--- config.mk ---
export PLATFORM = ihp-sg13g2
export DESIGN_NAME = matrix_addsub_arbiter_flat
export DESIGN_NICKNAME = d
export VERILOG_FILES = /design/src/rtl/matrix_addsub_arbiter_if.sv /design/src/rtl/matrix_addsub_arbiter.sv /design/src/flat_wrapper.sv
export SDC_FILE = /design/constraint.sdc
export NUM_CORES = 1
export LEC_CHECK = 0
export BUFFER_PORTS_ARGS = -buffer_cell sg13g2_buf_2
export CAP_MARGIN = 20
export CORE_AREA = 35 35 112 115
export DETAILED_ROUTE_END_ITERATION = 10
export DIE_AREA = 0 0 147 150
export PLACE_DENSITY = 0.7
export SLEW_MARGIN = 30
export SYNTH_ARGS = -nofsm -noshare
export SYNTH_HDL_FRONTEND = slang
export SYNTH_SLANG_ARGS = --single-unit
--- constraint.sdc ---
create_clock -name clk -period 2.5 [get_ports clk]
set_input_delay 0.75 -clock clk [delete_from_list [all_inputs] [get_ports clk]]
set_output_delay 0.75 -clock clk [all_outputs]
set_load 0.02 [all_outputs]
--- src/rtl/matrix_addsub_arbiter_if.sv ---
// Bundle of request/response and shared-unit control signals for the
// matrix add/subtract arbiter. The slave modport is the arbiter's view;
// the master modport is the view of the requesters plus the shared unit.
interface matrix_addsub_arbiter_if #(
  parameter int NUM_REQ = 3
);
  localparam int IDX_W = $clog2(NUM_REQ);

  logic [NUM_REQ-1:0] req;
  logic [NUM_REQ-1:0] req_op;
  logic [NUM_REQ-1:0] grant;
  logic [IDX_W-1:0]   grant_idx;
  logic [NUM_REQ-1:0] req_done;
  logic [NUM_REQ-1:0] req_err;
  logic               unit_start;
  logic               unit_op;
  logic               unit_done;
  logic               unit_abort;
  logic               busy;
  logic               err_sticky;

  modport slave (
    input  req, req_op, unit_done,
    output grant, grant_idx, req_done, req_err,
           unit_start, unit_op, unit_abort, busy, err_sticky
  );

  modport master (
    output req, req_op, unit_done,
    input  grant, grant_idx, req_done, req_err,
           unit_start, unit_op, unit_abort, busy, err_sticky
  );
endinterface

--- src/rtl/matrix_addsub_arbiter.sv ---
// Round-robin arbiter sharing one element-wise matrix add/subtract unit
// between EKF pipeline stages. Issues start/op to the unit, waits for done,
// and returns a done or error pulse to the grantee. A watchdog aborts
// transactions the unit never completes. All outputs are registered.
module matrix_addsub_arbiter #(
  parameter int NUM_REQ        = 3,
  parameter int TIMEOUT_CYCLES = 64
) (
  input  logic                    clk,
  input  logic                    rst,
  matrix_addsub_arbiter_if.slave  bus
);
  localparam int IDX_W = $clog2(NUM_REQ);
  localparam int TMR_W = $clog2(TIMEOUT_CYCLES);
  localparam logic [TMR_W-1:0] TMR_LAST = TMR_W'(TIMEOUT_CYCLES - 1);
  localparam logic [IDX_W-1:0] IDX_LAST = IDX_W'(NUM_REQ - 1);

  typedef enum logic [1:0] {
    S_IDLE,
    S_ISSUE,
    S_WAIT,
    S_RESP
  } state_t;

  state_t             state_q, state_d;
  logic [NUM_REQ-1:0] grant_q, grant_d;
  logic [IDX_W-1:0]   grant_idx_q, grant_idx_d;
  logic               unit_op_q, unit_op_d;
  logic [NUM_REQ-1:0] req_done_q, req_done_d;
  logic [NUM_REQ-1:0] req_err_q, req_err_d;
  logic               unit_start_q, unit_start_d;
  logic               unit_abort_q, unit_abort_d;
  logic               busy_q, busy_d;
  logic               err_sticky_q, err_sticky_d;
  logic [IDX_W-1:0]   rr_ptr_q, rr_ptr_d;
  logic [TMR_W-1:0]   timer_q, timer_d;

  logic               sel_valid;
  logic [IDX_W-1:0]   sel_idx;
  logic               done_hit;
  logic               timeout_hit;

  // Completion beats the watchdog when both land in the same WAIT cycle.
  assign done_hit    = (state_q == S_WAIT) && bus.unit_done;
  assign timeout_hit = (state_q == S_WAIT) && !bus.unit_done && (timer_q == TMR_LAST);

  // Round-robin pick: first requesting index at or after rr_ptr, wrapping.
  always_comb begin
    int               cand;
    logic [IDX_W-1:0] cand_idx;
    // NOTE: every combinational output gets a default before any branch so
    // no path leaves it unassigned, which would otherwise infer a latch.
    sel_valid = 1'b0;
    sel_idx   = '0;
    cand      = 0;
    cand_idx  = '0;
    for (int i = 0; i < NUM_REQ; i++) begin
      cand = int'(rr_ptr_q) + i;
      if (cand >= NUM_REQ) cand = cand - NUM_REQ;
      cand_idx = IDX_W'(cand);
      if (!sel_valid && bus.req[cand_idx]) begin
        sel_valid = 1'b1;
        sel_idx   = cand_idx;
      end
    end
  end

  // Next-state logic.
  always_comb begin
    state_d = state_q;
    case (state_q)
      S_IDLE:  if (sel_valid) state_d = S_ISSUE;
      S_ISSUE: state_d = S_WAIT;
      S_WAIT:  if (done_hit || timeout_hit) state_d = S_RESP;
      S_RESP:  state_d = S_IDLE;
      default: state_d = S_IDLE;
    endcase
  end

  // Next values of the registered outputs and datapath state.
  always_comb begin
    grant_d      = grant_q;
    grant_idx_d  = grant_idx_q;
    unit_op_d    = unit_op_q;
    req_done_d   = '0;
    req_err_d    = '0;
    unit_start_d = 1'b0;
    unit_abort_d = 1'b0;
    busy_d       = (state_d != S_IDLE);
    err_sticky_d = err_sticky_q;
    rr_ptr_d     = rr_ptr_q;
    timer_d      = timer_q;
    case (state_q)
      S_IDLE: begin
        if (sel_valid) begin
          grant_d          = '0;
          grant_d[sel_idx] = 1'b1;
          grant_idx_d      = sel_idx;
          unit_op_d        = bus.req_op[sel_idx];
          unit_start_d     = 1'b1;
        end
      end
      S_ISSUE: begin
        // Done is not looked at here; the unit cannot finish in zero cycles.
        timer_d = '0;
      end
      S_WAIT: begin
        if (done_hit) begin
          req_done_d[grant_idx_q] = 1'b1;
        end else if (timeout_hit) begin
          req_err_d[grant_idx_q] = 1'b1;
          unit_abort_d           = 1'b1;
          err_sticky_d           = 1'b1;
        end else begin
          timer_d = timer_q + TMR_W'(1);
        end
      end
      S_RESP: begin
        grant_d  = '0;
        rr_ptr_d = (grant_idx_q == IDX_LAST) ? '0 : grant_idx_q + IDX_W'(1);
      end
      default: ;
    endcase
  end

  // State and output registers with synchronous reset.
  always_ff @(posedge clk) begin
    // NOTE: sequential state uses non-blocking assignments so every register
    // samples the pre-edge values, independent of statement order.
    if (rst) begin
      state_q      <= S_IDLE;
      grant_q      <= '0;
      grant_idx_q  <= '0;
      unit_op_q    <= 1'b0;
      req_done_q   <= '0;
      req_err_q    <= '0;
      unit_start_q <= 1'b0;
      unit_abort_q <= 1'b0;
      busy_q       <= 1'b0;
      err_sticky_q <= 1'b0;
      rr_ptr_q     <= '0;
      timer_q      <= '0;
    end else begin
      state_q      <= state_d;
      grant_q      <= grant_d;
      grant_idx_q  <= grant_idx_d;
      unit_op_q    <= unit_op_d;
      req_done_q   <= req_done_d;
      req_err_q    <= req_err_d;
      unit_start_q <= unit_start_d;
      unit_abort_q <= unit_abort_d;
      busy_q       <= busy_d;
      err_sticky_q <= err_sticky_d;
      rr_ptr_q     <= rr_ptr_d;
      timer_q      <= timer_d;
    end
  end

  assign bus.grant      = grant_q;
  assign bus.grant_idx  = grant_idx_q;
  assign bus.unit_op    = unit_op_q;
  assign bus.req_done   = req_done_q;
  assign bus.req_err    = req_err_q;
  assign bus.unit_start = unit_start_q;
  assign bus.unit_abort = unit_abort_q;
  assign bus.busy       = busy_q;
  assign bus.err_sticky = err_sticky_q;
endmodule

--- src/flat_wrapper.sv ---
// flat-port wrapper written by rule: the top's interface ports become plain ports
module matrix_addsub_arbiter_flat 
#(
  parameter int NUM_REQ        = 3,
  parameter int TIMEOUT_CYCLES = 64
)
  (clk, rst, bus_req, bus_req_op, bus_unit_done, bus_grant, bus_grant_idx, bus_req_done, bus_req_err, bus_unit_start, bus_unit_op, bus_unit_abort, bus_busy, bus_err_sticky);
  matrix_addsub_arbiter_if #(.NUM_REQ(NUM_REQ)) bus_i ();
  input  logic clk;
  input  logic rst;
  input wire logic [$bits(bus_i.req)-1:0] bus_req;
  input wire logic [$bits(bus_i.req_op)-1:0] bus_req_op;
  input wire logic [$bits(bus_i.unit_done)-1:0] bus_unit_done;
  output wire logic [$bits(bus_i.grant)-1:0] bus_grant;
  output wire logic [$bits(bus_i.grant_idx)-1:0] bus_grant_idx;
  output wire logic [$bits(bus_i.req_done)-1:0] bus_req_done;
  output wire logic [$bits(bus_i.req_err)-1:0] bus_req_err;
  output wire logic [$bits(bus_i.unit_start)-1:0] bus_unit_start;
  output wire logic [$bits(bus_i.unit_op)-1:0] bus_unit_op;
  output wire logic [$bits(bus_i.unit_abort)-1:0] bus_unit_abort;
  output wire logic [$bits(bus_i.busy)-1:0] bus_busy;
  output wire logic [$bits(bus_i.err_sticky)-1:0] bus_err_sticky;
  assign bus_i.req = bus_req;
  assign bus_i.req_op = bus_req_op;
  assign bus_i.unit_done = bus_unit_done;
  assign bus_grant = bus_i.grant;
  assign bus_grant_idx = bus_i.grant_idx;
  assign bus_req_done = bus_i.req_done;
  assign bus_req_err = bus_i.req_err;
  assign bus_unit_start = bus_i.unit_start;
  assign bus_unit_op = bus_i.unit_op;
  assign bus_unit_abort = bus_i.unit_abort;
  assign bus_busy = bus_i.busy;
  assign bus_err_sticky = bus_i.err_sticky;
  matrix_addsub_arbiter #(.NUM_REQ(NUM_REQ), .TIMEOUT_CYCLES(TIMEOUT_CYCLES)) u_core (.clk(clk), .rst(rst), .bus(bus_i));
endmodule
==> results.yml, run 1 <==
outcome:
  outcome: "finished, final reports clean"
setup_path:
  reg2reg_depth: 6
  crit_slowest_cell: "or3_1"
  crit_buf_inv: 2
  critical-path-top-delay-family: "simple AND/OR/NAND/NOR gates"
  arrival_ns: 1.56
  cp_num_cells: 7
  crit_chain: "buf_2 > or3_1 > nand2_1 > buf_1 > nand3_1 > o21ai_1 > nor2b_1"
  cp-end-kind: "flip-flop"
  cp-start-kind: "primary input"
  critical_path_class: "primary input to flip-flop"
  cpPeakStageDelay_ns: 0.18
  crit_path_max_fanout: 8
  required_ns: 2.57
synth:
  seq_area_frac_synth_pct: 57.9
  syn-cell-area_sq_mm: 0.00220
  synthMuxAreaShare_pct: 0.824
  synth_compound_area_share_pct: 9.81
  synth-xor-area-share_pct: 0
  syn_area_per_cell_sq_um: 17.1
  ys_ff_latch: 26
  synthSimpleGateAreaFrac_pct: 27.7
  ys_types: 26
  synth_cells: 129
  synth_comb_area_leader: "simple AND/OR/NAND/NOR gates"
  synth_flop_cell: "dfrbpq_1"
  ys_warn_count: 1
flow_run:
  max-cap-violations: 0
global_routing:
  grt_pass1_vias: 1079
  antenna_found_initial: 0
  grt_pass1_wl_microns: 6790
  gr-usage-all-layers_pct: 2.75
  grt_max_degree: 9
  grt_overflow: 0
die:
  die_width_microns: 147
  fp.dieArea_sq_mm: 0.0221
  rows: 20
  initial_core_util_pct: 37.9
  die_h_microns: 150
  taps: 0
  io_pins: 25
  coreArea_sq_mm: 0.00581
cells_and_area:
  nets: 195
  multi_input_area_sq_um: 844
  final_util_pct: 46.1
  syn_to_final_growth_pct: 21.5
  final_cell_mix: "dfrbpq_1, tiehi, buf_2"
  n_fill_cell: 367
  seqCellArea_sq_mm: 0.00127
  drive_above_1_share_pct: 17.2
  antenna_cells: 0
sta:
  report.final.setup_viol: 0
  whs_ns: 0.315
  final_max_slew_viol_count: 0
  fin_skew_ns: 0.00233
  fmax_ghz: 0.670
  finalCriticalPeriod_ns: 1.49
  rsz0062_at_grt: "false"
  setup_tns_ns: 0
  drv_fanout: 0
  hold_viol: 0
  tightest_slew_ns: 0.208
  relSlewSlack_pct: 91.7
  finalCritPeriodShare_pct: 59.7
clock_tree:
  clock-root-buffer: "buf_4"
  cts_resized: 0
  clkSinkCount: 26
  cts_buffer_depth: 2
  path_clk_slew_ns: 0.05
  ctsHoldBuffers: 0
  clk_latency_ns: 0.19
  h-tree-depth: 2
  cts_setup_buffers: 0
  cts_tree: "done"
  cts_buffers: 5
drt:
  routed_via_density: 5.41
  num_vias: 1007
  drt_iter0_drc: 60
  postRouteAntennaNets: 0
  drt-total-wl_microns: 4310
  first_pass_iters: 4
  wire_per_inst_microns: 23.2
  drcViolationCount: 0
place:
  port_buffers: 24
  gp_congestion: 0.504
  place_hpwl_microns: 3540
worst_hold_path:
  hp-class: "flip-flop to flip-flop"
  whs_path_depth: 2
power_and_ir_drop:
  vdd_drop_max_v: 0.00185
  power_density_mw_per_mm2: 310
  leakagePower_nw: 201
## Yosys cell counts (2+ instances only)
cell | number | area (sq um)
dfrbpq_1 | 26 | 1270
nor2_1 | 17 | 123
a21oi_1 | 16 | 145
nand2_1 | 13 | 94.3
inv_1 | 7 | 38.1
nand3_1 | 7 | 63.5
nor2b_1 | 6 | 54.4
nor3_1 | 6 | 54.4
o21ai_1 | 5 | 45.4
nand2b_1 | 4 | 36.3
nand3b_1 | 3 | 38.1
or3_1 | 3 | 38.1
buf_1 | 2 | 14.5
nand4_1 | 2 | 21.8
## sequential cells by signal, summed over array words and instances, names as in the netlist
| signal | cells |
|---|---|
| u_core.bus.unit_op | 1 |
| u_core.bus.req_done | 3 |
| u_core.bus.grant | 3 |
| u_core.bus.req_err | 3 |
| u_core.bus.unit_abort | 1 |
| u_core.bus.busy | 1 |
| u_core.state_q | 2 |
| u_core.bus.unit_start | 1 |
| u_core.timer_q | 6 |
| u_core.bus.grant_idx | 2 |
| u_core.bus.err_sticky | 1 |
| u_core.rr_ptr_q | 2 |
## per-stage QoR
stage | instances | total power (W) | setup slack (ns) | area (sq um)
floorplan | 154 | 0.000651 | 1.11 | 2380
global placement | 179 | 0.000672 | 0.910 | 2590
detailed placement | 179 | 0.000675 | 0.819 | 2590
CTS | 186 | 0.000838 | 1.02 | 2670
global route | 186 | 0.000863 | 0.955 | 2670
finish | 186 | 0.000830 | 1.01 | 2670
## cell type report
| type | count | share of cell area, % |
|---|---|---|
| repair buffers | 28 | 9.23 |
| tie cells | 26 | 7.06 |
| inverters | 7 | 1.42 |
| flip-flops and latches | 26 | 47.6 |
| multi-input cells | 92 | 31.5 |
| clock inverters | 2 | 0.407 |
| clock buffers | 5 | 2.71 |
## logic make-up after synthesis
kind of cell,after synthesis
DFF,26
buffers and inverters,10
and+or+nand+nor,68
other,1
AOI/OAI and AO/OA,23
muxes,1
## power breakdown
| part | total (W) | switching [W] | internal (W) |
|---|---|---|---|
| sequential | 0.000594 | 0.0000112 | 0.000583 |
| clock | 0.000163 | 0.0000861 | 0.0000763 |
| combinational | 0.0000728 | 0.0000447 | 0.0000280 |
| total | 0.000830 | 0.000142 | 0.000688 |
## worst paths after layout
kind	from	endpoint	slack [ns]
worst max register to register	u_core.state_q[1]	u_core.bus.unit_op	1.42
worst min-delay path	u_core.bus.grant[2]	u_core.bus.grant[2]	0.31
worst max-delay path	bus_req[2]	u_core.bus.grant[0]	1.01
worst min register to register	u_core.bus.grant[2]	u_core.bus.grant[2]	0.31
## per-layer routing
| layer | track usage, % | vias to the layer above | wire, microns |
|---|---|---|---|
| Metal2 | 6.97 | 439 | 2260 |
| Metal3 | 4.32 | 19 | 1980 |
| Metal5 | 0 | - | 0 |
| Metal1 | - | 549 | - |
| Metal4 | 0.0204 | 0 | 68 |
## worst min-delay path: cells and delay by family, from the launching register on
kind	cells	cell delay, ns
flip-flops	1	0.19
AND/OR/NAND/NOR	1	0.04
AO/OA/AOI/OAI	1	0.06
(Power assumes the default switching activity.)
==> run 2, diff against run 1 <==
PLACE_DENSITY = 0.72   (was 0.7)
clock period = 1.2 ns   (was 2.5 ns; I/O delays follow)
==> run 2 against run 1 <==
Net effect:
- register-to-register slack lost 1.2 ns
- clock skew grew 0.0017 ns
- hold slack lost 0.012 ns
- critical path type is now flip-flop to flip-flop
- sequential power grew 110%
- sequential cell count is the same
- via count shrank 4.6%
- largest cell class unchanged
==> results.yml, run 2 (synthesis results as in run 1) <==
outcome:
  outcome: "finished, final reports clean"
sta:
  relSlewSlack_pct: 91.3
  fin_skew_ns: 0.00403
  finalCriticalPeriod_ns: 1.03
  rsz0062_at_grt: "false"
  drv_fanout: 0
  hold_viol: 0
  finalCritPeriodShare_pct: 85.5
  final_max_slew_viol_count: 0
  setup_tns_ns: 0
  fmax_ghz: 0.975
  report.final.setup_viol: 0
  tightest_slew_ns: 0.218
power_and_ir_drop:
  pwr-share-clk_pct: 19.9
  power.internal_w: 0.00143
  vdd_drop_max_v: 0.00842
  power_switching_w: 0.000299
  leakagePower_nw: 200
  p_sw_share_pct: 17.3
  share_comb_of_total_power_pct: 8.7
  pwr-share-seq_pct: 71.3
  power_density_mw_per_mm2: 644
drt:
  wire_per_inst_microns: 21.6
  drt_iter0_drc: 35
  drt-total-wl_microns: 4050
  first_pass_iters: 4
  num_vias: 961
  wl_metal2_microns: 2120
  postRouteAntennaNets: 0
  routed_via_density: 5.11
  wl_metal4_microns: 27
  drcViolationCount: 0
  wl_metal3_microns: 1910
place:
  gp_congestion: 0.472
  port_buffers: 24
  placed_area_sq_mm: 0.00261
  place_hpwl_microns: 3250
die:
  initial_core_util_pct: 37.9
  rows: 20
  die_width_microns: 147
  io_pins: 25
  coreArea_sq_mm: 0.00581
  die_h_microns: 150
  fp.dieArea_sq_mm: 0.0221
  taps: 0
clock_tree:
  clk_latency_ns: 0.20
  cts_buffers: 5
  h-tree-depth: 2
  path_clk_slew_ns: 0.05
  clkSinkCount: 26
  cts_buffer_depth: 2
  cts_resized: 0
  cts_setup_buffers: 0
  clock-root-buffer: "buf_4"
  cts_tree: "done"
  ctsHoldBuffers: 0
flow_run:
  max-cap-violations: 0
cells_and_area:
  antenna_cells: 0
  n_fill_cell: 367
  largest_register_ffs: 6
  seqCellArea_sq_mm: 0.00127
  stdcell_area_sq_mm: 0.00269
  top_register: "u_core.timer_q"
  syn_to_final_growth_pct: 22.2
  multi_input_area_sq_um: 844
  final_cell_mix: "dfrbpq_1, tiehi, buf_2"
  drive_above_1_share_pct: 17.0
  nets: 197
worst_hold_path:
  hp-class: "flip-flop to flip-flop"
global_routing:
  antenna_found_initial: 0
  grt_pass1_wl_microns: 6070
  grt_overflow: 0
  grt_pass1_vias: 1002
  gr-usage-all-layers_pct: 2.53
  grt_max_degree: 9
setup_path:
  critical_path_class: "flip-flop to flip-flop"
  crit_path_max_fanout: 7
  required_ns: 1.28
  cp-end-kind: "flip-flop"
  cp-start-kind: "flip-flop"
  arrival_ns: 1.11
-- run 2: cell count changes in the layout (fill, tap and decap cells not counted), sizes merged --
cell / delta
buf: +2
-- run 2: cell type report --
| cell class | instances | area share (%) |
|---|---|---|
| clock buffer | 5 | 2.70 |
| multi-input combinational | 92 | 31.4 |
| tie | 26 | 7.02 |
| clock inverter | 2 | 0.405 |
| timing repair buffer | 30 | 9.72 |
| sequential | 26 | 47.4 |
| inverter | 7 | 1.42 |
-- run 2: metrics by stage --
step | worst slack (ns) | std cells | power, W | hold WS (ns) | utilization (%)
detailed placement | 0.00645 | 181 | 0.00140 | 0.292 | 44.9
finish | 0.174 | 188 | 0.00173 | 0.303 | 46.3
CTS | 0.179 | 188 | 0.00175 | 0.307 | 46.3
global placement | 0.0681 | 181 | 0.00140 | 0.291 | 44.9
global route | 0.114 | 188 | 0.00180 | 0.322 | 46.3
floorplan | 0.205 | 154 | 0.00136 | 0.287 | -
-- run 2: worst max-delay path, cell delays in order (launching register included) --
cell,delay [ns]
dfrbpq_1,0.24
nand2b_2,0.15
nor3_2,0.15
nor2b_2,0.16
mux2_1,0.17
nor2_1,0.05
-- run 2: final timing paths --
check	from	end	slack [ns]	depth (start not counted)
setup / recovery	u_core.state_q[0]	u_core.timer_q[3]	0.17	5
hold reg to reg	u_core.bus.unit_op	u_core.bus.unit_op	0.30	2
setup reg to reg	u_core.state_q[0]	u_core.timer_q[3]	0.17	5
hold / removal	u_core.bus.unit_op	u_core.bus.unit_op	0.30	2
-- run 2: power by group through the flow --
| stage | clock, W | sequential [W] | combinational (W) |
|---|---|---|---|
| 2_1_floorplan | 0 | 0.00126 | 0.0000960 |
| 3_3_place_gp | 0 | 0.00125 | 0.000151 |
| 3_5_place_dp | 0 | 0.00125 | 0.000152 |
| 4_1_cts | 0.000360 | 0.00124 | 0.000153 |
| 5_1_grt | 0.000394 | 0.00124 | 0.000170 |
| 6_report | 0.000345 | 0.00124 | 0.000152 |
-- run 2: layer usage --
layer,track usage (%),share of wire (%)
Metal5,0,0
Metal3,4.30,47
Metal4,0,0.67
Metal2,6.01,52
==> run 3, diff against run 2 <==
ABC_AREA = 1   (was not set)
CORE_AREA = 35 35 114 117   (was 35 35 112 115)
CTS_CLUSTER_DIAMETER = 100   (was not set)
DIE_AREA = 0 0 149 152   (was 0 0 147 150)
==> run 3 against run 2 <==
Net effect:
- hold slack got worse by 0.0044 ns
- via count up 13%
- utilization is 3.3 points higher
- setup slack got worse by 0.14 ns
- die area rose by 2.7%
- area after synthesis rose by 7.6%
- maximum frequency shrank 12%
- critical endpoint is now u_core.bus.unit_op
- sequential power barely moved
- combinational power increased by 68%
- routed wire length grew 6.3%
- power increased by 7.2%
- global-route usage up 0.081 points
==> results.yml, run 3 <==
sta:
  fin_skew_ns: 0.00330
  hold_viol: 0
  relSlewSlack_pct: 92.0
  finalCriticalPeriod_ns: 1.17
  drv_fanout: 0
  tightest_slew_ns: 0.201
  fin_ws_ns: 0.0344
  rsz0062_at_grt: "true"
  final_max_slew_viol_count: 0
  finalCritPeriodShare_pct: 97.1
  fmax_ghz: 0.858
  report.final.setup_viol: 0
die:
  coreArea_sq_mm: 0.00595
  taps: 0
  io_pins: 25
  die_width_microns: 149
  die_h_microns: 152
  fp.dieArea_sq_mm: 0.0226
  initial_core_util_pct: 39.8
  rows: 20
synth:
  ys_ff_latch: 26
  syn-cell-area_sq_mm: 0.00237
  syn_area_per_cell_sq_um: 15.6
  synth_cells: 152
  ys_warn_count: 1
  synthTopCellsByArea: "dfrbpq_1, a21oi_1, nand2_1"
  seq_area_frac_synth_pct: 53.8
  synth.top_cell.area_share_pct: 53.8
  yosys.area.top_type: "dfrbpq_1"
  ys_types: 23
  synth_common_cells: "dfrbpq_1, inv_1, nand2_1"
  synth.most_common_cell: "dfrbpq_1"
  synth_flop_cell: "dfrbpq_1"
drt:
  drt-total-wl_microns: 4310
  num_vias: 1088
  wl_metal4_microns: 91
  drcViolationCount: 0
  routed_via_density: 4.99
  wl_metal2_microns: 2320
  drt_iter0_drc: 61
  first_pass_iters: 4
  wire_per_inst_microns: 19.8
  postRouteAntennaNets: 0
  wl_metal3_microns: 1890
clock_tree:
  clkSinkCount: 26
  clock-root-buffer: "buf_4"
  ctsHoldBuffers: 0
  cts_buffer_depth: 2
  cts_tree: "done"
  path_clk_slew_ns: 0.05
  cts_buffers: 5
  h-tree-depth: 2
  clk_latency_ns: 0.20
power_and_ir_drop:
  power_switching_w: 0.000373
  p_total_w: 0.00186
  power.internal_w: 0.00148
  pwr-share-clk_pct: 18.5
  share_comb_of_total_power_pct: 13.7
  pwr-share-seq_pct: 67.8
  leakagePower_nw: 197
  vdd_drop_max_v: 0.00373
  p_sw_share_pct: 20.1
  power_density_mw_per_mm2: 629
global_routing:
  grt_pass1_wl_microns: 6560
  gr-usage-all-layers_pct: 2.61
  grt_overflow: 0
  grt_pass1_vias: 1089
  grt_max_degree: 9
  antenna_found_initial: 0
worst_hold_path:
  whs_path_depth: 2
  hold_start: "u_core.timer_q[5]"
  min_to: "u_core.timer_q[5]"
  hp-class: "flip-flop to flip-flop"
setup_path:
  cp-end-kind: "flip-flop"
  reg2reg_depth: 9
  arrival_ns: 1.25
  cp-start-kind: "flip-flop"
  reg2reg_slack_ns: 0.03
  required_ns: 1.28
  critical_path_class: "flip-flop to flip-flop"
  crit_path_max_fanout: 4
  reg2reg_from: "u_core.rr_ptr_q[1]"
  cp-startpoint: "u_core.rr_ptr_q[1]"
  r2r-end: "u_core.bus.unit_op"
place:
  port_buffers: 24
  gp_congestion: 0.497
  place_hpwl_microns: 3450
  dp_slack_ns: -0.0151
  dp.cells: 204
cells_and_area:
  n_fill_cell: 361
  final_cell_mix: "tiehi, buf_2, inv_1"
  layout_commonest_cell: "tiehi"
  syn_to_final_growth_pct: 24.7
  final_util_pct: 49.6
  fin_cells: 218
  nets: 227
  antenna_cells: 0
  top_register: "u_core.timer_q"
  drive_above_1_share_pct: 28.4
  largest_register_ffs: 6
flow_run:
  max-cap-violations: 0
outcome:
  outcome: "finished, final reports clean"
## run 3: through the flow
| stage | setup TNS (ns) | area (sq um) | hold slack [ns] |
|---|---|---|---|
| floorplan | 0 | 2550 | 0.274 |
| global route | -0.0614 | 2950 | 0.315 |
| detailed placement | -0.0151 | 2790 | 0.286 |
| finish | 0 | 2950 | 0.299 |
| global placement | -0.00578 | 2790 | 0.285 |
| CTS | 0 | 2870 | 0.300 |
## run 3: kinds of logic (layout without fill, tap and decap cells)
group,after synthesis,in the layout,synth area share [%]
xor gates and xnor gates,1,1,0.613
DFF,26,26,53.8
buffers and inverters,26,67,6.28
AOI/OAI and AO/OA,26,26,10.3
other,1,26,0.307
and+or+nand+nor,72,72,28.7
## run 3: area by class of cell
class	count	area, sq um	area share (%)
repair buffers	36	307	10.4
clock inverters	2	10.9	0.369
clock buffers	5	72.6	2.46
tie cells	26	189	6.39
multi-input cells	99	956	32.4
flip-flops and latches	26	1280	43.4
inverters	24	136	4.61
## run 3: worst max-delay path by stage
stage,to
floorplan,u_core.bus.unit_op
global placement,u_core.bus.grant[2]
detailed placement,u_core.bus.unit_op
CTS,u_core.bus.unit_op
global route,u_core.bus.unit_op
finish,u_core.bus.unit_op
## run 3: power groups by stage
stage	registers, W	logic [W]	clock network [W]
3_3_place_gp	0.00127	0.000244	0
6_report	0.00126	0.000255	0.000344
3_5_place_dp	0.00127	0.000246	0
5_1_grt	0.00126	0.000288	0.000390
2_1_floorplan	0.00129	0.000147	0
4_1_cts	0.00126	0.000248	0.000362
## run 3: what timing repair did
item | in CTS | in global routing
setup buffers | 0 | 7
resized for setup | 0 | 9
endpoints found under the setup margin | 0 | 11
## run 3: layer usage
layer   share of wire [%]  vias up  global-route usage [%]
Metal1                  -      612                       -
Metal2                 54      462                    6.32
Metal3                 44       14                    4.30
Metal4                2.1        0                       0
Metal5                  0        -                       0
## run 3: worst max-delay path, stage by stage (launching register included)
cell and delay [ns]:
dfrbpq_2 0.21, xnor2_1 0.17, nand2_2 0.06, nand3_1 0.13
nor2_2 0.09, nand3_1 0.14, a21oi_1 0.13, a21oi_2 0.05
nand2_2 0.04, a21oi_2 0.05
